This run uses the IHP SG13G2 PDK with a modified .lib file. The gates' delay, capacitance and power values were changed, so the results differ from those of the original IHP SG13G2. The other PDK files (.lef, .gds, wire RC) are unchanged.

**src/rtl/genius_ctrl.sv**
```systemverilog
// Round sequencer for a Simon-style game: plays the first `round` steps of the
// sequence table on the LEDs, then checks the player's presses against it.
module genius_ctrl #(
  parameter int SHOW_CYCLES    = 25000000,
  parameter int GAP_CYCLES     = 12500000,
  parameter int TIMEOUT_CYCLES = 250000000,
  parameter int MAX_ROUND      = 16
) (
  input  logic       clk,
  input  logic       rst_n,
  input  logic       start,
  input  logic [3:0] btn_pulse,
  output logic [3:0] seq_addr,
  input  logic [3:0] seq_data,
  output logic [3:0] led,
  output logic [4:0] round,
  output logic       busy,
  output logic       win,
  output logic       lose
);

  localparam int MAX_SG = (SHOW_CYCLES > GAP_CYCLES) ? SHOW_CYCLES : GAP_CYCLES;
  localparam int MAX_P  = (MAX_SG > TIMEOUT_CYCLES) ? MAX_SG : TIMEOUT_CYCLES;
  localparam int TW     = (MAX_P > 1) ? $clog2(MAX_P) : 1;

  localparam logic [TW-1:0] SHOW_LAST = TW'(SHOW_CYCLES - 1);
  localparam logic [TW-1:0] GAP_LAST  = TW'(GAP_CYCLES - 1);
  localparam logic [TW-1:0] TOUT_LAST = TW'(TIMEOUT_CYCLES - 1);
  localparam logic [4:0]    MAX_R     = 5'(MAX_ROUND);

  typedef enum logic [2:0] {IDLE, SHOW, GAP, WAIT_IN, PAUSE, WIN, LOSE} state_t;

  state_t        state, state_nx;
  logic [3:0]    idx, idx_nx;
  logic [TW-1:0] timer, timer_nx;
  logic [4:0]    round_nx;
  logic [3:0]    led_nx;
  logic [4:0]    idx_inc;

  assign seq_addr = idx;
  assign idx_inc  = {1'b0, idx} + 5'd1;

  always_ff @(posedge clk or negedge rst_n) begin
    if (!rst_n) begin
      state <= IDLE;
      idx   <= '0;
      timer <= '0;
      round <= '0;
      led   <= '0;
      busy  <= 1'b0;
      win   <= 1'b0;
      lose  <= 1'b0;
    end else begin
      state <= state_nx;
      idx   <= idx_nx;
      timer <= timer_nx;
      round <= round_nx;
      led   <= led_nx;
      busy  <= !(state_nx inside {IDLE, WIN, LOSE});
      win   <= (state_nx == WIN);
      lose  <= (state_nx == LOSE);
    end
  end

  // idx is advanced when a step's lit time ends rather than when its gap ends,
  // so the table already presents the next colour and the LED lights on the
  // very edge that enters SHOW. idx is also parked at 0 in IDLE/WIN/LOSE/PAUSE.
  always_comb begin
    state_nx = state;
    idx_nx   = idx;
    timer_nx = timer;
    round_nx = round;
    led_nx   = led;
    case (state)
      IDLE, WIN, LOSE: begin
        if (state == IDLE) led_nx = '0;
        if (state == WIN)  led_nx = 4'hf;
        if (start) begin
          state_nx = SHOW;
          round_nx = 5'd1;
          idx_nx   = '0;
          timer_nx = '0;
          led_nx   = seq_data;
        end
      end
      SHOW: begin
        led_nx   = seq_data;
        timer_nx = timer + TW'(1);
        if (timer == SHOW_LAST) begin
          state_nx = GAP;
          led_nx   = '0;
          timer_nx = '0;
          idx_nx   = (idx_inc < round) ? idx + 4'd1 : 4'd0;
        end
      end
      GAP: begin
        led_nx   = '0;
        timer_nx = timer + TW'(1);
        if (timer == GAP_LAST) begin
          timer_nx = '0;
          if (idx != 4'd0) begin
            state_nx = SHOW;
            led_nx   = seq_data;
          end else begin
            state_nx = WAIT_IN;
          end
        end
      end
      WAIT_IN: begin
        led_nx   = '0;
        timer_nx = timer + TW'(1);
        if (btn_pulse != 4'd0) begin
          timer_nx = '0;
          if (btn_pulse == seq_data) begin
            if (idx_inc == round && round == MAX_R) begin
              state_nx = WIN;
              led_nx   = 4'hf;
              idx_nx   = '0;
            end else if (idx_inc == round) begin
              state_nx = PAUSE;
              round_nx = round + 5'd1;
              idx_nx   = '0;
            end else begin
              idx_nx = idx + 4'd1;
            end
          end else begin
            state_nx = LOSE;
            led_nx   = seq_data;
            idx_nx   = '0;
          end
        end else if (timer == TOUT_LAST) begin
          state_nx = LOSE;
          led_nx   = seq_data;
          idx_nx   = '0;
          timer_nx = '0;
        end
      end
      PAUSE: begin
        led_nx   = '0;
        timer_nx = timer + TW'(1);
        if (timer == GAP_LAST) begin
          state_nx = SHOW;
          timer_nx = '0;
          led_nx   = seq_data;
        end
      end
      default: state_nx = IDLE;
    endcase
  end

endmodule

```
**config.mk**
```make
export PLATFORM = ihp-sg13g2
export DESIGN_NAME = genius_ctrl
export DESIGN_NICKNAME = d
export VERILOG_FILES = /design/src/rtl/genius_ctrl.sv
export SDC_FILE = /design/constraint.sdc
export NUM_CORES = 1
export LEC_CHECK = 0
export ABC_CLOCK_PERIOD_IN_PS = 1410
export BUFFER_PORTS_ARGS = -buffer_cell sg13g2_buf_1
export CORE_UTILIZATION = 56
export CTS_BUF_LIST = sg13g2_buf_4 sg13g2_buf_8 sg13g2_buf_16
export CTS_CLUSTER_DIAMETER = 30
export DETAILED_ROUTE_END_ITERATION = 12
export LIB_FILES = /design/modified/sg13g2_stdcell_typ_1p20V_25C.lib
export PLACE_DENSITY = 0.88
export SYNTH_ARGS = -nofsm -noshare
export SYNTH_HDL_FRONTEND = slang
export SYNTH_SLANG_ARGS = --single-unit
export TNS_END_PERCENT = 20
```
**constraint.sdc**
```tcl
create_clock -name clk -period 1.41 [get_ports clk]
set_clock_uncertainty 0.1 [all_clocks]
set_input_delay 0.0705 -clock clk [delete_from_list [all_inputs] [get_ports clk]]
set_output_delay 0.0705 -clock clk [all_outputs]
set_load 0.01 [all_outputs]
```
**ihp-sg13g2_excerpts/config.mk**
```make
# Excerpt of ihp-sg13g2/config.mk
# The design's config.mk overrides what is set with ?=.
export DONT_USE_CELLS += \
sg13g2_lgcp_1 \
sg13g2_sighold \
sg13g2_slgcp_1 \
sg13g2_dfrbp_2
export IO_PLACER_V ?= Metal2
export IO_PLACER_H ?= Metal3
export MIN_ROUTING_LAYER    ?= Metal2
export MAX_ROUTING_LAYER    ?= Metal5
```
**ihp-sg13g2_excerpts/tech.lef**
```lef
# Excerpt of ihp-sg13g2/lef/sg13g2_tech.lef
LAYER Metal1
  TYPE ROUTING ;
  DIRECTION HORIZONTAL ;
  PITCH 0.42 ;
  WIDTH 0.16 ;
END Metal1
LAYER Metal2
  TYPE ROUTING ;
  DIRECTION VERTICAL ;
  PITCH 0.48 ;
  WIDTH 0.20 ;
END Metal2
LAYER Metal3
  TYPE ROUTING ;
  DIRECTION HORIZONTAL ;
  PITCH 0.42 ;
  WIDTH 0.20 ;
END Metal3
LAYER Metal4
  TYPE ROUTING ;
  DIRECTION VERTICAL ;
  PITCH 0.48 ;
  WIDTH 0.20 ;
END Metal4
LAYER Metal5
  TYPE ROUTING ;
  DIRECTION HORIZONTAL ;
  PITCH 0.42 ;
  WIDTH 0.20 ;
END Metal5
# Excerpt of ihp-sg13g2/lef/sg13g2_stdcell.lef
SITE CoreSite
  CLASS CORE ;
  SIZE 0.48 BY 3.78 ;
END CoreSite
```
**ihp-sg13g2_excerpts/setRC.tcl**
```tcl
# Excerpt of ihp-sg13g2/setRC.tcl
# Resistance in kohm and capacitance in pF, per um of wire. Final timing uses extracted values instead.
set_layer_rc -layer Metal2 -resistance 2.53519E-03 -capacitance 1.69121E-04
set_layer_rc -layer Metal3 -resistance 1.54329E-03 -capacitance 1.82832E-04
set_layer_rc -layer Metal4 -resistance 6.31424E-04 -capacitance 1.66454E-04
set_layer_rc -layer Metal5 -resistance 6.84051E-04 -capacitance 8.57431E-05
set_wire_rc -signal -resistance 2.07259E-03 -capacitance 1.73072E-04
set_wire_rc -clock -resistance 2.48603E-03 -capacitance 1.44812E-04
```
**ihp-sg13g2_excerpts/modified/cells.lib**
```liberty
/* modified .lib (not the original values) */
/* An excerpt, not the whole library; the values are the modified ones that the flow read. Cells:
   for some kinds of gate, the type with the most total area after synthesis (run 1). It also covers
   part of the worst setup path after synthesis (run 1). Delay tables are given for some arcs of
   that path, cut to the rows and columns near its slews and loads. Where several tables fit an
   arc's edges, the slowest sets its delay; tables that set no delay on this path are left out. The
   other tables are samples, cut to their first index points. Everything else is left out. */
/* /design/modified/sg13g2_stdcell_typ_1p20V_25C.lib (modified) */
library (sg13g2_stdcell_typ_1p20V_25C) {
  delay_model : table_lookup;
  capacitive_load_unit (1,pf);
  leakage_power_unit : "1pW";
  time_unit : "1ns";
  voltage_unit : "1V";
  input_threshold_pct_fall : 50;
  input_threshold_pct_rise : 50;
  nom_voltage : 1.2;
  output_threshold_pct_fall : 50;
  output_threshold_pct_rise : 50;
  slew_lower_threshold_pct_fall : 20;
  slew_lower_threshold_pct_rise : 20;
  slew_upper_threshold_pct_fall : 80;
  slew_upper_threshold_pct_rise : 80;
  power_lut_template (POWER_7x7ds1) {
    variable_1 : input_transition_time;
    variable_2 : total_output_net_capacitance;
  }
  lu_table_template (TIMING_DELAY_7x7ds1) {
    variable_1 : input_net_transition;
    variable_2 : total_output_net_capacitance;
  }
  power_lut_template (passive_POWER_7x1ds1) {
    variable_1 : input_transition_time;
  }
  cell (sg13g2_a221oi_1) {
    area : 14.5152;
    cell_leakage_power : 145.228;
    pin (Y) {
      direction : "output";
      function : "!((A1*A2)+(B1*B2)+C1)";
      timing () {
        related_pin : "A2";
        timing_sense : negative_unate;
        timing_type : combinational;
        when : "(A1 * B1 * !B2 * !C1)";
        cell_rise (TIMING_DELAY_7x7ds1) {
          index_1 ("0.0186, 0.0966");
          index_2 ("0.001, 0.0234");
          values ( \
            "0.113876, 0.305548", \
            "0.142932, 0.335811" \
          );
        }
      }
    }
    pin (A1) {
      direction : "input";
      capacitance : 0.00240291;
    }
    pin (A2) {
      direction : "input";
      capacitance : 0.002432;
    }
    pin (B1) {
      direction : "input";
      capacitance : 0.00236887;
    }
    pin (B2) {
      direction : "input";
      capacitance : 0.00244668;
    }
    pin (C1) {
      direction : "input";
      capacitance : 0.00231328;
    }
  }
  cell (sg13g2_and2_1) {
    area : 9.072;
    cell_leakage_power : 122.473;
    pin (X) {
      direction : "output";
      function : "(A*B)";
    }
    pin (A) {
      direction : "input";
      capacitance : 0.00239001;
    }
    pin (B) {
      direction : "input";
      capacitance : 0.00238395;
    }
  }
  cell (sg13g2_and4_1) {
    area : 14.5152;
    pin (X) {
      direction : "output";
      function : "(A*B*C*D)";
      timing () {
        related_pin : "C";
        timing_sense : positive_unate;
        timing_type : combinational;
        cell_rise (TIMING_DELAY_7x7ds1) {
          index_1 ("0.0186, 0.0966");
          index_2 ("0.001, 0.0234");
          values ( \
            "0.113969, 0.183869", \
            "0.137747, 0.207891" \
          );
        }
      }
    }
    pin (A) {
      direction : "input";
      capacitance : 0.00222758;
    }
    pin (B) {
      direction : "input";
      capacitance : 0.00234604;
    }
    pin (C) {
      direction : "input";
      capacitance : 0.00234172;
    }
    pin (D) {
      direction : "input";
      capacitance : 0.0023492;
    }
  }
  cell (sg13g2_buf_4) {
    area : 14.5152;
    cell_leakage_power : 583.622;
    pin (X) {
      direction : "output";
      function : "A";
      timing () {
        related_pin : "A";
        timing_sense : positive_unate;
        timing_type : combinational;
        cell_rise (TIMING_DELAY_7x7ds1) {
          index_1 ("0.0186, 0.0966, 0.174");
          index_2 ("0.001, 0.0936, 0.156");
          values ( \
            "0.0843266, 0.174302, 0.226688", \
            "0.133949, 0.225331, 0.277445", \
            "0.169062, 0.263387, 0.3153" \
          );
        }
      }
    }
    pin (A) {
      direction : "input";
      capacitance : 0.00355406;
    }
  }
  cell (sg13g2_dfrbpq_1) {
    area : 48.9888;
    cell_leakage_power : 816.826;
    pin (Q) {
      direction : "output";
      function : "IQ";
      timing () {
        related_pin : "CLK";
        timing_sense : non_unate;
        timing_type : rising_edge;
        cell_fall (TIMING_DELAY_7x7ds1) {
          index_1 ("0.0186, 0.0966");
          index_2 ("0.001, 0.0234");
          values ( \
            "0.124971, 0.169386", \
            "0.155434, 0.199951" \
          );
        }
      }
    }
    pin (CLK) {
      direction : "input";
      capacitance : 0.00293586;
      internal_power () {
        rise_power (passive_POWER_7x1ds1) {
          index_1 ("0.0186, 0.0966, 0.174");
          values ( \
            "0.00916884, 0.00884821, 0.00887013" \
          );
        }
      }
    }
    pin (D) {
      direction : "input";
      capacitance : 0.0015048;
    }
    pin (RESET_B) {
      direction : "input";
      capacitance : 0.00539186;
    }
    ff (IQ,IQN) {
      clear : "RESET_B'";
      clocked_on : "CLK";
      next_state : "D";
    }
  }
  cell (sg13g2_inv_1) {
    area : 5.4432;
    cell_leakage_power : 84.4243;
    pin (Y) {
      direction : "output";
      function : "!(A)";
      timing () {
        related_pin : "A";
        timing_sense : negative_unate;
        timing_type : combinational;
        cell_rise (TIMING_DELAY_7x7ds1) {
          index_1 ("0.0186, 0.0966");
          index_2 ("0.001, 0.0234, 0.039");
          values ( \
            "0.0141896, 0.0585789, 0.0884145", \
            "0.027485, 0.0878915, 0.118916" \
          );
        }
      }
    }
    pin (A) {
      direction : "input";
      capacitance : 0.00209324;
    }
  }
  cell (sg13g2_mux2_1) {
    area : 18.144;
    cell_leakage_power : 236.485;
    pin (X) {
      direction : "output";
      function : "(!S*A0)+(S*A1)";
      timing () {
        related_pin : "A0";
        timing_sense : positive_unate;
        timing_type : combinational;
        cell_rise (TIMING_DELAY_7x7ds1) {
          index_1 ("0.0186, 0.0966, 0.174");
          index_2 ("0.001, 0.0234");
          values ( \
            "0.0692086, 0.131073", \
            "0.100319, 0.162475", \
            "0.121489, 0.184428" \
          );
        }
      }
    }
    pin (A0) {
      direction : "input";
      capacitance : 0.00219663;
    }
    pin (A1) {
      direction : "input";
      capacitance : 0.00227884;
    }
    pin (S) {
      direction : "input";
      capacitance : 0.00398974;
    }
  }
  cell (sg13g2_nand2_1) {
    area : 7.2576;
    cell_leakage_power : 77.9958;
    pin (Y) {
      direction : "output";
      function : "!(A*B)";
      internal_power () {
        related_pin : "B";
        rise_power (POWER_7x7ds1) {
          index_1 ("0.0186, 0.0966");
          index_2 ("0.001, 0.0234");
          values ( \
            "0.00161125, 0.00173311", \
            "0.00148524, 0.00162067" \
          );
        }
      }
    }
    pin (A) {
      direction : "input";
      capacitance : 0.00227988;
    }
    pin (B) {
      direction : "input";
      capacitance : 0.00235271;
    }
  }
  cell (sg13g2_nand2b_1) {
    area : 9.072;
    pin (Y) {
      direction : "output";
      function : "!(!A_N*B)";
      timing () {
        related_pin : "A_N";
        timing_sense : positive_unate;
        timing_type : combinational;
        cell_fall (TIMING_DELAY_7x7ds1) {
          index_1 ("0.0186, 0.0966");
          index_2 ("0.001, 0.0234");
          values ( \
            "0.0413492, 0.104733", \
            "0.0626063, 0.126381" \
          );
        }
      }
    }
    pin (A_N) {
      direction : "input";
      capacitance : 0.00177132;
    }
    pin (B) {
      direction : "input";
      capacitance : 0.00239004;
    }
  }
  cell (sg13g2_nor2_1) {
    area : 7.2576;
    cell_leakage_power : 72.1434;
    pin (Y) {
      direction : "output";
      function : "!(A+B)";
      internal_power () {
        related_pin : "B";
        rise_power (POWER_7x7ds1) {
          index_1 ("0.0186, 0.0966");
          index_2 ("0.001, 0.0234");
          values ( \
            "0.00178203, 0.00211535", \
            "0.00171549, 0.00191327" \
          );
        }
      }
    }
    pin (A) {
      direction : "input";
      capacitance : 0.00218929;
    }
    pin (B) {
      direction : "input";
      capacitance : 0.00210172;
    }
  }
  cell (sg13g2_nor3_2) {
    area : 16.3296;
    pin (Y) {
      direction : "output";
      function : "!(A+B+C)";
      timing () {
        related_pin : "C";
        timing_sense : negative_unate;
        timing_type : combinational;
        cell_fall (TIMING_DELAY_7x7ds1) {
          index_1 ("0.0186, 0.0966, 0.174");
          index_2 ("0.001, 0.0468");
          values ( \
            "0.0151219, 0.0517768", \
            "0.0299394, 0.0838081", \
            "0.0375295, 0.107776" \
          );
        }
      }
    }
    pin (A) {
      direction : "input";
      capacitance : 0.00414698;
    }
    pin (B) {
      direction : "input";
      capacitance : 0.0041413;
    }
    pin (C) {
      direction : "input";
      capacitance : 0.00401173;
    }
  }
  cell (sg13g2_o21ai_1) {
    area : 9.072;
    cell_leakage_power : 189.96;
    pin (Y) {
      direction : "output";
      function : "!((A1+A2)*B1)";
      timing () {
        related_pin : "A1";
        timing_sense : negative_unate;
        timing_type : combinational;
        cell_rise (TIMING_DELAY_7x7ds1) {
          index_1 ("0.0186, 0.0966");
          index_2 ("0.001, 0.0234");
          values ( \
            "0.0768677, 0.257171", \
            "0.109651, 0.294437" \
          );
        }
      }
    }
    pin (A1) {
      direction : "input";
      capacitance : 0.00279839;
    }
    pin (A2) {
      direction : "input";
      capacitance : 0.0027727;
    }
    pin (B1) {
      direction : "input";
      capacitance : 0.00266399;
    }
  }
  cell (sg13g2_or3_1) {
    area : 12.7008;
    cell_leakage_power : 175.569;
    pin (X) {
      direction : "output";
      function : "(A+B+C)";
    }
    pin (A) {
      direction : "input";
      capacitance : 0.00246452;
    }
    pin (B) {
      direction : "input";
      capacitance : 0.00240125;
    }
    pin (C) {
      direction : "input";
      capacitance : 0.00228293;
    }
  }
  cell (sg13g2_or4_1) {
    area : 14.5152;
    pin (X) {
      direction : "output";
      function : "(A+B+C+D)";
      timing () {
        related_pin : "A";
        timing_sense : positive_unate;
        timing_type : combinational;
        cell_fall (TIMING_DELAY_7x7ds1) {
          index_1 ("0.0186, 0.0966");
          index_2 ("0.001, 0.0234");
          values ( \
            "0.190051, 0.278758", \
            "0.21676, 0.305445" \
          );
        }
      }
    }
    pin (A) {
      direction : "input";
      capacitance : 0.00245846;
    }
    pin (B) {
      direction : "input";
      capacitance : 0.00237229;
    }
    pin (C) {
      direction : "input";
      capacitance : 0.00234117;
    }
    pin (D) {
      direction : "input";
      capacitance : 0.00226318;
    }
  }
  cell (sg13g2_xnor2_1) {
    area : 14.5152;
    cell_leakage_power : 218.139;
    pin (Y) {
      direction : "output";
      function : "!(A^B)";
      timing () {
        related_pin : "A";
        timing_sense : non_unate;
        timing_type : combinational;
        cell_rise (TIMING_DELAY_7x7ds1) {
          index_1 ("0.0186, 0.0966");
          index_2 ("0.001, 0.0234");
          values ( \
            "0.0397092, 0.136083", \
            "0.0598146, 0.159566" \
          );
        }
      }
    }
    pin (A) {
      direction : "input";
      capacitance : 0.00477852;
    }
    pin (B) {
      direction : "input";
      capacitance : 0.00432506;
    }
  }
}
```
Results with the modified .lib:
== The excerpt's cells in the synthesized netlist (run 1) ==
Instances and area
  dfrbpq_1: number 47, area 2302.5 um^2
  nor2_1: number 37, area 268.5 um^2
  nand2_1: number 34, area 246.8 um^2
  o21ai_1: number 27, area 244.9 um^2
  xnor2_1: number 16, area 232.2 um^2
  and2_1: number 18, area 163.3 um^2
  a221oi_1: number 10, area 145.2 um^2
  nand2b_1: number 16, area 145.2 um^2
  inv_1: number 19, area 103.4 um^2
  and4_1: number 7, area 101.6 um^2
  or3_1: number 5, area 63.5 um^2
  buf_4: number 4, area 58.1 um^2
  or4_1: number 4, area 58.1 um^2
  mux2_1: number 2, area 36.3 um^2
  nor3_2: number 1, area 16.3 um^2
  types not in the excerpt (21): number 131, area 1451.4 um^2
  all cells: number 378, area 5637.2 um^2

== Slew, load and delay along the worst setup path after synthesis (run 1) ==
No wires, ideal clock.
Start of the path
  kind: register to register
  launch clock arrival: 0.0000 ns
Arc by arc
  dfrbpq_1: timing arc CLK->Q, edge in and out rise->fall, input transition 0.0000 ns, fanout 7, output load 0.0153 pF, arc delay 0.1461 ns, output arrival 0.1461 ns
  nand2b_1: timing arc A_N->Y, edge in and out fall->fall, input transition 0.0450 ns, fanout 1, output load 0.0023 pF, arc delay 0.0523 ns, output arrival 0.1984 ns
  or4_1: timing arc B->X, edge in and out fall->fall, input transition 0.0218 ns, fanout 3, output load 0.0091 pF, arc delay 0.2180 ns, output arrival 0.4164 ns
  or4_1: timing arc A->X, edge in and out fall->fall, input transition 0.0627 ns, fanout 4, output load 0.0095 pF, arc delay 0.2387 ns, output arrival 0.6551 ns
  a221oi_1: timing arc A2->Y, edge in and out fall->rise, input transition 0.0640 ns, fanout 1, output load 0.0022 pF, arc delay 0.1412 ns, output arrival 0.7964 ns
  and4_1: timing arc A->X, edge in and out rise->rise, input transition 0.0952 ns, fanout 3, output load 0.0098 pF, arc delay 0.1480 ns, output arrival 0.9444 ns
  and4_1: timing arc C->X, edge in and out rise->rise, input transition 0.0549 ns, fanout 1, output load 0.0041 pF, arc delay 0.1348 ns, output arrival 1.0792 ns
  nor3_2: timing arc C->Y, edge in and out rise->fall, input transition 0.0380 ns, fanout 1, output load 0.0015 pF, arc delay 0.0193 ns, output arrival 1.0985 ns
At the end point
  arrival time: 1.0985 ns
  required time: 1.2152 ns
  slack: 0.1167 ns

Results with the modified .lib:
==> results of run 1 <==
Yosys cell counts:
library cell / n / area (um^2)
dfrbpq_1: 47 / 2300
nor2_1: 37 / 269
nand2_1: 34 / 247
o21ai_1: 27 / 245
inv_1: 19 / 103
and2_1: 18 / 163
nand2b_1: 16 / 145
nand3_1: 16 / 145
nor4_1: 16 / 174
xnor2_1: 16 / 232
nand4_1: 14 / 152
xor2_1: 14 / 203
a21oi_1: 13 / 118
nor3_1: 13 / 118
a221oi_1: 10 / 145
a21o_1: 8 / 102
and4_1: 7 / 102
nor2b_1: 7 / 63.5
and3_1: 6 / 76.2
or3_1: 5 / 63.5
a22oi_1: 4 / 43.4
buf_4: 4 / 58.1
or4_1: 4 / 58.1
and4_2: 3 / 49.0
buf_2: 3 / 27.2
or2_1: 3 / 27.2
a21oi_2: 2 / 29.0
buf_1: 2 / 14.5
mux2_1: 2 / 36.3
or4_2: 2 / 32.7
buf_8: 1 / 23.6
inv_2: 1 / 7.26
nand2_2: 1 / 10.9
nand3b_1: 1 / 12.7
nor3_2: 1 / 16.3
nor4_2: 1 / 21.8
power groups by stage:
| stage | sequential, mW | clock, mW | combinational, mW |
|---|---|---|---|
| floorplan | 1.78 | 0 | 0.473 |
| global placement | 1.77 | 0 | 0.722 |
| detailed placement | 1.78 | 0 | 0.756 |
| CTS | 1.76 | 0.522 | 0.773 |
| global route | 1.78 | 0.573 | 0.887 |
| finish | 1.77 | 0.511 | 0.790 |
through the flow:
stage / area, um^2 / power [mW] / hold slack (ns)
2_1_floorplan: 5640 / 2.25 / 0.0491
3_3_place_gp: 6130 / 2.49 / 0.138
3_5_place_dp: 6130 / 2.54 / 0.145
4_1_cts: 6360 / 3.06 / 0.0632
5_1_grt: 6450 / 3.24 / 0.0604
6_report: 6450 / 3.07 / 0.0572
critical path, cell delays in order, from the launching register on:
cell      delay, ns
dfrbpq_1       0.20
nand4_1        0.11
buf_1          0.12
or4_2          0.24
a21oi_1        0.09
o21ai_1        0.11
buf_4          0.14
nor4_1         0.12
or3_1          0.11
sequential cells by signal, summed over array words and instances (netlist names):
signal    count
timer        28
round         5
led           4
seq_addr      4
state         3
busy          1
lose          1
win           1
layout make-up:
type / count / area [um^2] / area share [%]
inverters: 20 / 111 / 1.72
repair buffers: 88 / 720 / 11.2
clock buffers: 10 / 145 / 2.25
flip-flops and latches: 47 / 2320 / 36.0
multi-input cells: 301 / 3150 / 48.9
worst paths after layout:
path                                to  slack (ns)  cells after the start
setup reg to reg           seq_addr[2]       -0.02                      8
setup / recovery           seq_addr[2]       -0.02                      8
hold / removal               timer[24]        0.06                      1
min in group clk              state[0]        0.09                      7
hold reg to reg                 led[0]        0.15                      2
max in group asynchronous  seq_addr[2]        0.81                      3
cell families (layout without fill, tap and decap cells):
| logic type | count (synthesis) | count (layout) | synth area share, % |
|---|---|---|---|
| buffers and inverters | 30 | 118 | 4.15 |
| AOI/OAI and AO/OA | 64 | 64 | 12.1 |
| muxes | 2 | 2 | 0.644 |
| xor gates and xnor gates | 30 | 30 | 7.72 |
| and+or+nand+nor | 205 | 205 | 34.5 |
| DFF | 47 | 47 | 40.8 |
layer usage:
metal / global-route usage (%) / wire, um
Metal4: 0.853 / 988
Metal5: 0 / 4
Metal2: 24.3 / 5980
Metal3: 12.8 / 4850
repair_timing:
action                                 4_1_cts  5_1_grt
pin swaps                                    8        9
setup endpoints to repair                    6       27
resized for setup                            5       12
setup buffers                                1        4
endpoints found under the hold margin        4        0
hold buffers                                 4        0
==> run summary, run 1 <==
RUN STATUS
----------------------------------------------------------------------------------
Status                                                                complete, but fails checks
Violations in the final reports                                       setup timing

WORST SETUP PATH
----------------------------------------------------------------------------------
Startpoint-to-endpoint class of the critical path                       reg -> reg
Arrival time of the worst setup path                                       1.53 ns
Reg-to-Reg Start                                                         timer[19]
Maximum fanout count along the critical path                                     8
Critical Path Source                                                     timer[19]
Startpoint kind of the worst setup timing path                            register
Req. time, crit path                                                       1.51 ns
Endpoint class of the critical path                                       register

TIMING
----------------------------------------------------------------------------------
Headroom to the max-slew limit                                               88.2%
Number of hold-slack violations in the final timing report                       0
Highest achievable clock rate                                              701 MHz
Final slew viol count                                                            0
Crit share post-route                                                         101%
Min cycle time layout                                                      1.43 ns
Transition at the pin with the smallest max-transition slack              0.295 ns
Total negative slack for setup checks                                   -0.0290 ns
Final setup fails                                                                3
Worst path setup slack after routing                                    -0.0163 ns
Setup repair after global routing missed its margin                           true
Max-fanout violation count                                                       0

FINISH
----------------------------------------------------------------------------------
Number of diodes                                                                 0
Nets                                                                           478
Post-route core utilization                                                  65.7%
Relative area change from synthesis to final layout                          14.4%
Post-route non-filler standard cell count                                      466
Share of final-layout standard cells stronger than drive strength 1          9.66%
Most common cell after layout, fill and taps aside                           buf_1
Layout filler cell count                                                       491
Most frequent cells in the layout                                     buf_1 (76), dfrbpq_1 (38), nor2_1 (37), nand2_1 (34), o21ai_1 (27)

FLOORPLAN
----------------------------------------------------------------------------------
Std-Cell Core Area                                                       9810 um^2
Standard-cell row count                                                         26
Overall die width                                                           135 um
Tap Count                                                                        0
Die height                                                                  135 um
Overall die area                                                        18300 um^2
Top-level port count                                                            27
Initial core utilization                                                     57.5%

GLOBAL ROUTING
----------------------------------------------------------------------------------
First-pass GRT wire length                                                19000 um
Global router's overall resource usage                                       9.12%
Vias in the first global route                                                3104
Pin count of the biggest net entering global routing                             9
Grt ovf                                                                          0
Initial antenna violation count                                                  0

SYNTHESIS
----------------------------------------------------------------------------------
Number of nets produced by synthesis                                           389
Synthesized netlist cell count                                                 378
Post-synthesis cell area                                                 5640 um^2
Warnings from Yosys                                                              1
Number of distinct library cells after synthesis                                36
Mapped Avg Cell Area                                                     14.9 um^2
Post-synthesis sequential element count                                         47
Share of the yosys chip area belonging to registers                          40.8%

PLACEMENT
----------------------------------------------------------------------------------
Pre-CTS WS                                                             -0.00834 ns
Number of port buffers                                                          26
RD Place Congestion                                                          0.463
Total placed cells including tap cells                                         447
HPWL after DPL                                                             8990 um

CLOCK NETWORK
----------------------------------------------------------------------------------
Clk Latency, worst-skew pair                                               0.29 ns
Number of sinks driven by the clock tree                                        47
Cell at the root of the clock tree                                           buf_4
Maximum root-to-sink buffer count                                                2
H-Tree Depth                                                                     3
CTS tree                                                                     built
Reg clk slew, reported paths                                               0.06 ns
Clock buffer count from CTS                                                      9

DRT
----------------------------------------------------------------------------------
Drt pass-1 iters                                                                 4
Vias after detailed routing                                                   3214
Final wirelength                                                          11800 um
Count of unresolved DRC violations after routing                                 0
Detail-routed net length per standard cell                                 25.4 um
Count of nets left with antenna violations after detail routing                  0
Vias per cell                                                                 6.90
First DRT Iteration DRCs                                                       374

POWER
----------------------------------------------------------------------------------
Sw frac                                                                      29.6%
Internal power summed over all cells                                       2.16 mW
Sequential cell fraction of total power                                      57.6%
Pwr Density                                                            476 nW/um^2
Peak VDD IR                                                              0.00541 V
Reported net switching power                                                907 uW
Combinational fraction of design power                                       25.7%
Portion of total power attributed to the clock network                       16.7%
P_leak                                                                      399 nW

HOLD PATH
----------------------------------------------------------------------------------
Worst Hold Class                                                       in -> async

RUN
----------------------------------------------------------------------------------
Max Cap Violations                                                               0

(Power assumes the default switching activity.)
==> inputs of run 2 (changes only) <==
--- a/config.mk
+++ b/config.mk
@@ -13,6 +13,8 @@
 export DETAILED_ROUTE_END_ITERATION = 12
 export LIB_FILES = /design/modified/sg13g2_stdcell_typ_1p20V_25C.lib
 export PLACE_DENSITY = 0.88
+export REMOVE_ABC_BUFFERS = 1
+export SETUP_SLACK_MARGIN = 0.05
 export SYNTH_ARGS = -nofsm -noshare
 export SYNTH_HDL_FRONTEND = slang
 export SYNTH_SLANG_ARGS = --single-unit
Results with the modified .lib:
==> run summary, run 2 (synthesis results as in run 1) <==
FINISH
----------------------------------------------------------------------------------
Nets                                                                           476   -0.42%
Largest registers                                                     timer: 28 flops, round: 5 flops
Relative area change from synthesis to final layout                          14.2%
Most frequent cells in the layout                                     buf_1 (74), nor2_1 (36), dfrbpq_1 (35), nand2_1 (34), o21ai_1 (27)
Most common cell after layout, fill and taps aside                           buf_1
Largest Register                                                             timer
Layout filler cell count                                                       502   +2.2%
Max FFs per register                                                            28   unchanged
Share of final-layout standard cells stronger than drive strength 1          10.6%   +0.90 points
Number of diodes                                                                 0   unchanged

RUN STATUS
----------------------------------------------------------------------------------
Violations in the final reports                                       setup timing
Status                                                                complete, but fails checks

GLOBAL ROUTING
----------------------------------------------------------------------------------
First-pass GRT wire length                                                18200 um   -4.2%
Pin count of the biggest net entering global routing                             9   unchanged
Vias in the first global route                                                2989   -3.7%
Initial antenna violation count                                                  0   unchanged
Grt ovf                                                                          0   unchanged
Global router's overall resource usage                                       8.70%   -0.42 points

WORST SETUP PATH
----------------------------------------------------------------------------------
Req. time, crit path                                                       1.50 ns   about the same
Startpoint kind of the worst setup timing path                            register
Critical Path Source                                                     timer[16]
Arrival time of the worst setup path                                       1.52 ns   about the same
R2R cell count                                                                   8   unchanged
Startpoint-to-endpoint class of the critical path                       reg -> reg
Reg-to-Reg Start                                                         timer[16]
Endpoint class of the critical path                                       register
Maximum fanout count along the critical path                                     4   -4

DRT
----------------------------------------------------------------------------------
Detail-routed net length per standard cell                                 24.5 um   -3.6%
First DRT Iteration DRCs                                                       352   -5.9%
Vias per cell                                                                 6.89   about the same
Drt pass-1 iters                                                                 4   unchanged
Final wirelength                                                          11400 um   -4.0%
Count of nets left with antenna violations after detail routing                  0   unchanged
Count of unresolved DRC violations after routing                                 0   unchanged
Vias after detailed routing                                                   3199   -0.47%

TIMING
----------------------------------------------------------------------------------
Transition at the pin with the smallest max-transition slack              0.332 ns   +0.0375 ns
Hold Slack                                                               0.0153 ns   -0.0419 ns
Final setup fails                                                                1   -2
Highest achievable clock rate                                              700 MHz   -0.17%
Final slew viol count                                                            0   unchanged
Crit share post-route                                                         101%   +0.17 points
Min cycle time layout                                                      1.43 ns   +0.00241 ns
Setup repair after global routing missed its margin                           true
Number of hold-slack violations in the final timing report                       0   unchanged
Worst path setup slack after routing                                    -0.0187 ns   -0.00241 ns
Headroom to the max-slew limit                                               86.7%   -1.5 points
Max-fanout violation count                                                       0   unchanged

PLACEMENT
----------------------------------------------------------------------------------
HPWL after DPL                                                             8550 um   -4.8%
RD Place Congestion                                                          0.465   +0.37%
Number of port buffers                                                          26   unchanged

FLOORPLAN
----------------------------------------------------------------------------------
Std-Cell Core Area                                                       9810 um^2   unchanged
Tap Count                                                                        0   unchanged
Initial core utilization                                                     57.5%   unchanged
Overall die area                                                        18300 um^2   unchanged
Top-level port count                                                            27   unchanged
Die height                                                                  135 um   unchanged
Standard-cell row count                                                         26   unchanged
Overall die width                                                           135 um   unchanged

CLOCK NETWORK
----------------------------------------------------------------------------------
H-Tree Depth                                                                     3   unchanged
Number of sinks driven by the clock tree                                        47   unchanged
Cell at the root of the clock tree                                           buf_4
Maximum root-to-sink buffer count                                                2   unchanged
Clock buffer count from CTS                                                      9   unchanged
Clk Latency, worst-skew pair                                               0.29 ns   about the same
Reg clk slew, reported paths                                               0.06 ns   about the same
CTS tree                                                                     built

RUN
----------------------------------------------------------------------------------
Max Cap Violations                                                               0   unchanged

POWER
----------------------------------------------------------------------------------
Reported net switching power                                                886 uW   -2.3%
Post-layout power                                                          3.06 mW   -0.19%
Peak VDD IR                                                              0.00581 V   +7.5%
Internal power summed over all cells                                       2.18 mW   +0.69%
Sequential cell fraction of total power                                      57.7%   about the same
P_leak                                                                      393 nW   -1.5%
Sw frac                                                                      28.9%   -0.62 points
Combinational fraction of design power                                       25.9%   +0.2 points
Portion of total power attributed to the clock network                       16.4%   -0.3 points
Pwr Density                                                            476 nW/um^2   about the same

HOLD PATH
----------------------------------------------------------------------------------
Worst Hold Class                                                       in -> async

## run 2: repair_timing
item	CTS	global route
hold buffers	4	0
hold endpoints to repair	4	0
setup endpoints to repair	9	35
pin swaps	10	18
setup buffers	9	2
resized for setup	11	13
## run 2: final cells by class
type                       instances  area (um^2)  area share, %
inverter                          20          111           1.72
multi-input combinational        301         3160           49.1
clock buffer                      10          145           2.26
timing repair buffer              86          695           10.8
sequential                        47         2320           36.1
## run 2: stage by stage
step	setup TNS, ns	utilization, %	area, um^2	setup WS, ns	std cells
6_report	-0.0187	65.6	6440	-0.0187	464
5_1_grt	-0.663	65.6	6440	-0.0790	464
4_1_cts	0	64.8	6360	0.0298	462
3_5_place_dp	-0.0909	61.6	6040	-0.0285	439
3_3_place_gp	0	61.6	6040	0.0242	439
2_1_floorplan	0	-	5510	0.117	368
## run 2: power groups by stage
| stage | Sequential, mW | Combinational, mW | Clock [mW] |
|---|---|---|---|
| CTS | 1.76 | 0.767 | 0.514 |
| detailed placement | 1.78 | 0.727 | 0 |
| global route | 1.78 | 0.895 | 0.570 |
| global placement | 1.78 | 0.695 | 0 |
| floorplan | 1.80 | 0.408 | 0 |
| finish | 1.77 | 0.793 | 0.501 |
## run 2: path summary, 6_finish.rpt
check / end / slack (ns)
setup / recovery: timer[17] / -0.02
min in group clk: round[4] / 0.09
hold / removal: timer[6] / 0.02
max in group asynchronous: led[3] / 0.83
setup reg to reg: timer[17] / -0.02
hold reg to reg: led[0] / 0.15
## run 2: metal layers
layer   vias up  global-route usage [%]  routed length (um)
Metal1     1565                       -                   -
Metal2     1445                    24.1                5980
Metal3      187                    11.9                4460
Metal4        2                   0.284                 876
Metal5        -                       0                  29
## run 2: worst max-delay path, stage by stage (launching register included)
cell      delay (ns)
dfrbpq_1        0.16
nand2b_1        0.06
or4_1           0.24
or4_2           0.28
a221oi_1        0.15
buf_2           0.16
o21ai_1         0.08
nand2_1         0.04
o21ai_1         0.05
==> inputs of run 3 (changes only) <==
--- a/config.mk
+++ b/config.mk
@@ -13,8 +13,10 @@
 export DETAILED_ROUTE_END_ITERATION = 12
 export LIB_FILES = /design/modified/sg13g2_stdcell_typ_1p20V_25C.lib
 export PLACE_DENSITY = 0.88
+export RECOVER_POWER = 50
 export REMOVE_ABC_BUFFERS = 1
 export SETUP_SLACK_MARGIN = 0.05
+export SLEW_MARGIN = 5
 export SYNTH_ARGS = -nofsm -noshare
 export SYNTH_HDL_FRONTEND = slang
 export SYNTH_SLANG_ARGS = --single-unit
Results with the modified .lib:
==> run summary, run 3 (synthesis results as in run 1) <==
DRT
----------------------------------------------------------------------------------
Detail-routed net length per standard cell                                 24.4 um   -0.18%
Count of nets left with antenna violations after detail routing                  0   unchanged
Count of unresolved DRC violations after routing                                 0   unchanged
Final wirelength                                                          11300 um   -0.18%
Vias per cell                                                                 6.86   -0.53%
Vias after detailed routing                                                   3182   -0.53%
First DRT Iteration DRCs                                                       333   -5.4%
Drt pass-1 iters                                                                 4   unchanged

PLACEMENT
----------------------------------------------------------------------------------
Number of port buffers                                                          26   unchanged
Placed cell areas                                                        6040 um^2   unchanged
HPWL after DPL                                                             8550 um   unchanged
RD Place Congestion                                                          0.465   unchanged

RUN
----------------------------------------------------------------------------------
Max Cap Violations                                                               0   unchanged

TIMING
----------------------------------------------------------------------------------
Headroom to the max-slew limit                                               86.6%   -0.16 points
Min cycle time layout                                                      1.43 ns   -0.00179 ns
Max-fanout violation count                                                       0   unchanged
Transition at the pin with the smallest max-transition slack              0.336 ns   +0.00401 ns
Highest achievable clock rate                                              701 MHz   +0.13%
Worst path setup slack after routing                                    -0.0169 ns   +0.00179 ns
Hold Slack                                                               0.0790 ns   +0.0637 ns
Total negative slack for setup checks                                   -0.0174 ns   +0.00132 ns
Crit share post-route                                                         101%   -0.13 points
Setup repair after global routing missed its margin                           true
Number of hold-slack violations in the final timing report                       0   unchanged
Final slew viol count                                                            0   unchanged
Final setup fails                                                                2   +1

CLOCK NETWORK
----------------------------------------------------------------------------------
Cell at the root of the clock tree                                           buf_4
H-Tree Depth                                                                     3   unchanged
Clk Latency, worst-skew pair                                               0.29 ns   about the same
CTS tree                                                                     built
Reg clk slew, reported paths                                               0.06 ns   about the same
Maximum root-to-sink buffer count                                                2   unchanged
Number of sinks driven by the clock tree                                        47   unchanged
Clock buffer count from CTS                                                      9   unchanged

POWER
----------------------------------------------------------------------------------
Post-layout power                                                          3.06 mW   about the same
Pwr Density                                                            476 nW/um^2   about the same
P_leak                                                                      392 nW   about the same
Peak VDD IR                                                              0.00582 V   about the same

GLOBAL ROUTING
----------------------------------------------------------------------------------
Grt ovf                                                                          0   unchanged
Initial antenna violation count                                                  0   unchanged
Global router's overall resource usage                                       8.70%   unchanged
First-pass GRT wire length                                                18200 um   unchanged
Vias in the first global route                                                2989   unchanged
Pin count of the biggest net entering global routing                             9   unchanged

FINISH
----------------------------------------------------------------------------------
Share of final-layout standard cells stronger than drive strength 1          10.1%   -0.43 points
Largest registers                                                     timer: 28 flops, round: 5 flops
Most common cell after layout, fill and taps aside                           buf_1
Number of diodes                                                                 0   unchanged
Nets                                                                           476   unchanged
Summed area of non-filler cells in the final layout                      6430 um^2   about the same
Largest Register                                                             timer
Most frequent cells in the layout                                     buf_1 (76), nor2_1 (36), dfrbpq_1 (35), nand2_1 (34), o21ai_1 (27)
Relative area change from synthesis to final layout                          14.1%   about the same
Max FFs per register                                                            28   unchanged
Layout filler cell count                                                       504   +0.40%

RUN STATUS
----------------------------------------------------------------------------------
Status                                                                complete, but fails checks
Violations in the final reports                                       setup timing

WORST SETUP PATH
----------------------------------------------------------------------------------
Maximum fanout count along the critical path                                     4   unchanged
Cell-by-cell listing of the critical path                             nand2b_1 > or4_1 > or4_2 > a221oi_1 > buf_2 > o21ai_1 > nand2_1 > o21ai_1
Highest cell delay on the worst timing path                                0.28 ns   about the same
Startpoint kind of the worst setup timing path                            register
Endpoint class of the critical path                                       register
Most numerous cell on the critical path                                    o21ai_1
Startpoint-to-endpoint class of the critical path                       reg -> reg
Standard cell with the maximum stage delay on the critical path              or4_2
Arrival time of the worst setup path                                       1.52 ns   about the same
Req. time, crit path                                                       1.50 ns   about the same

FLOORPLAN
----------------------------------------------------------------------------------
Std-Cell Core Area                                                       9810 um^2   unchanged
Overall die area                                                        18300 um^2   unchanged
Standard-cell row count                                                         26   unchanged
Top-level port count                                                            27   unchanged
Die height                                                                  135 um   unchanged
Tap Count                                                                        0   unchanged
Initial core utilization                                                     57.5%   unchanged
Overall die width                                                           135 um   unchanged

HOLD PATH
----------------------------------------------------------------------------------
Worst Hold Class                                                       in -> async

-- run 3: final timing paths --
kind / from / endpoint / slack [ns] / cells past startpoint
hold reg to reg: led[0] / led[0] / 0.15 / 2
setup / recovery: timer[16] / timer[17] / -0.02 / 8
max in group asynchronous: rst_n / led[3] / 0.75 / 3
min in group clk: start / round[4] / 0.09 / 5
hold / removal: rst_n / timer[6] / 0.08 / 2
setup reg to reg: timer[16] / timer[17] / -0.02 / 8
-- run 3: area by class of cell --
cell class,count,area [um^2],share of cell area (%)
inverters,20,111,1.72
clock buffers,10,145,2.26
multi-input cells,301,3160,49.1
flip-flops and latches,47,2320,36.1
repair buffers,86,691,10.7
-- run 3: worst max-delay path: cells and delay by family, from the launching register on --
family / cells / cell delay [ns]
AOI/OAI and AO/OA: 3 / 0.28
buffers and inverters: 1 / 0.16
and+or+nand+nor: 4 / 0.62
DFF: 1 / 0.16
-- run 3: routing by layer --
layer   wire length (um)  global-route usage [%]
Metal5                44                       0
Metal4               845                   0.284
Metal3              4470                    11.9
Metal2              5970                    24.1
-- run 3: where the power goes --
| part | internal, mW | switching (mW) | total [mW] |
|---|---|---|---|
| registers | 1.68 | 0.0898 | 1.77 |
| clock network | 0.215 | 0.287 | 0.502 |
| logic | 0.283 | 0.510 | 0.793 |
| total | 2.18 | 0.886 | 3.06 |
-- run 3: repair_timing --
item,CTS,global route
endpoints found under the hold margin,4,0
resized for setup,11,13
endpoints found under the setup margin,9,35
hold buffers,4,0
pin swaps,10,18
setup buffers,9,2
-- run 3: per-stage QoR --
step,cells,worst slack (ns),utilization (%)
2_1_floorplan,368,0.117,-
3_3_place_gp,439,0.0242,61.6
3_5_place_dp,439,-0.0285,61.6
4_1_cts,462,0.0298,64.8
5_1_grt,464,-0.0790,65.6
6_report,464,-0.0169,65.6
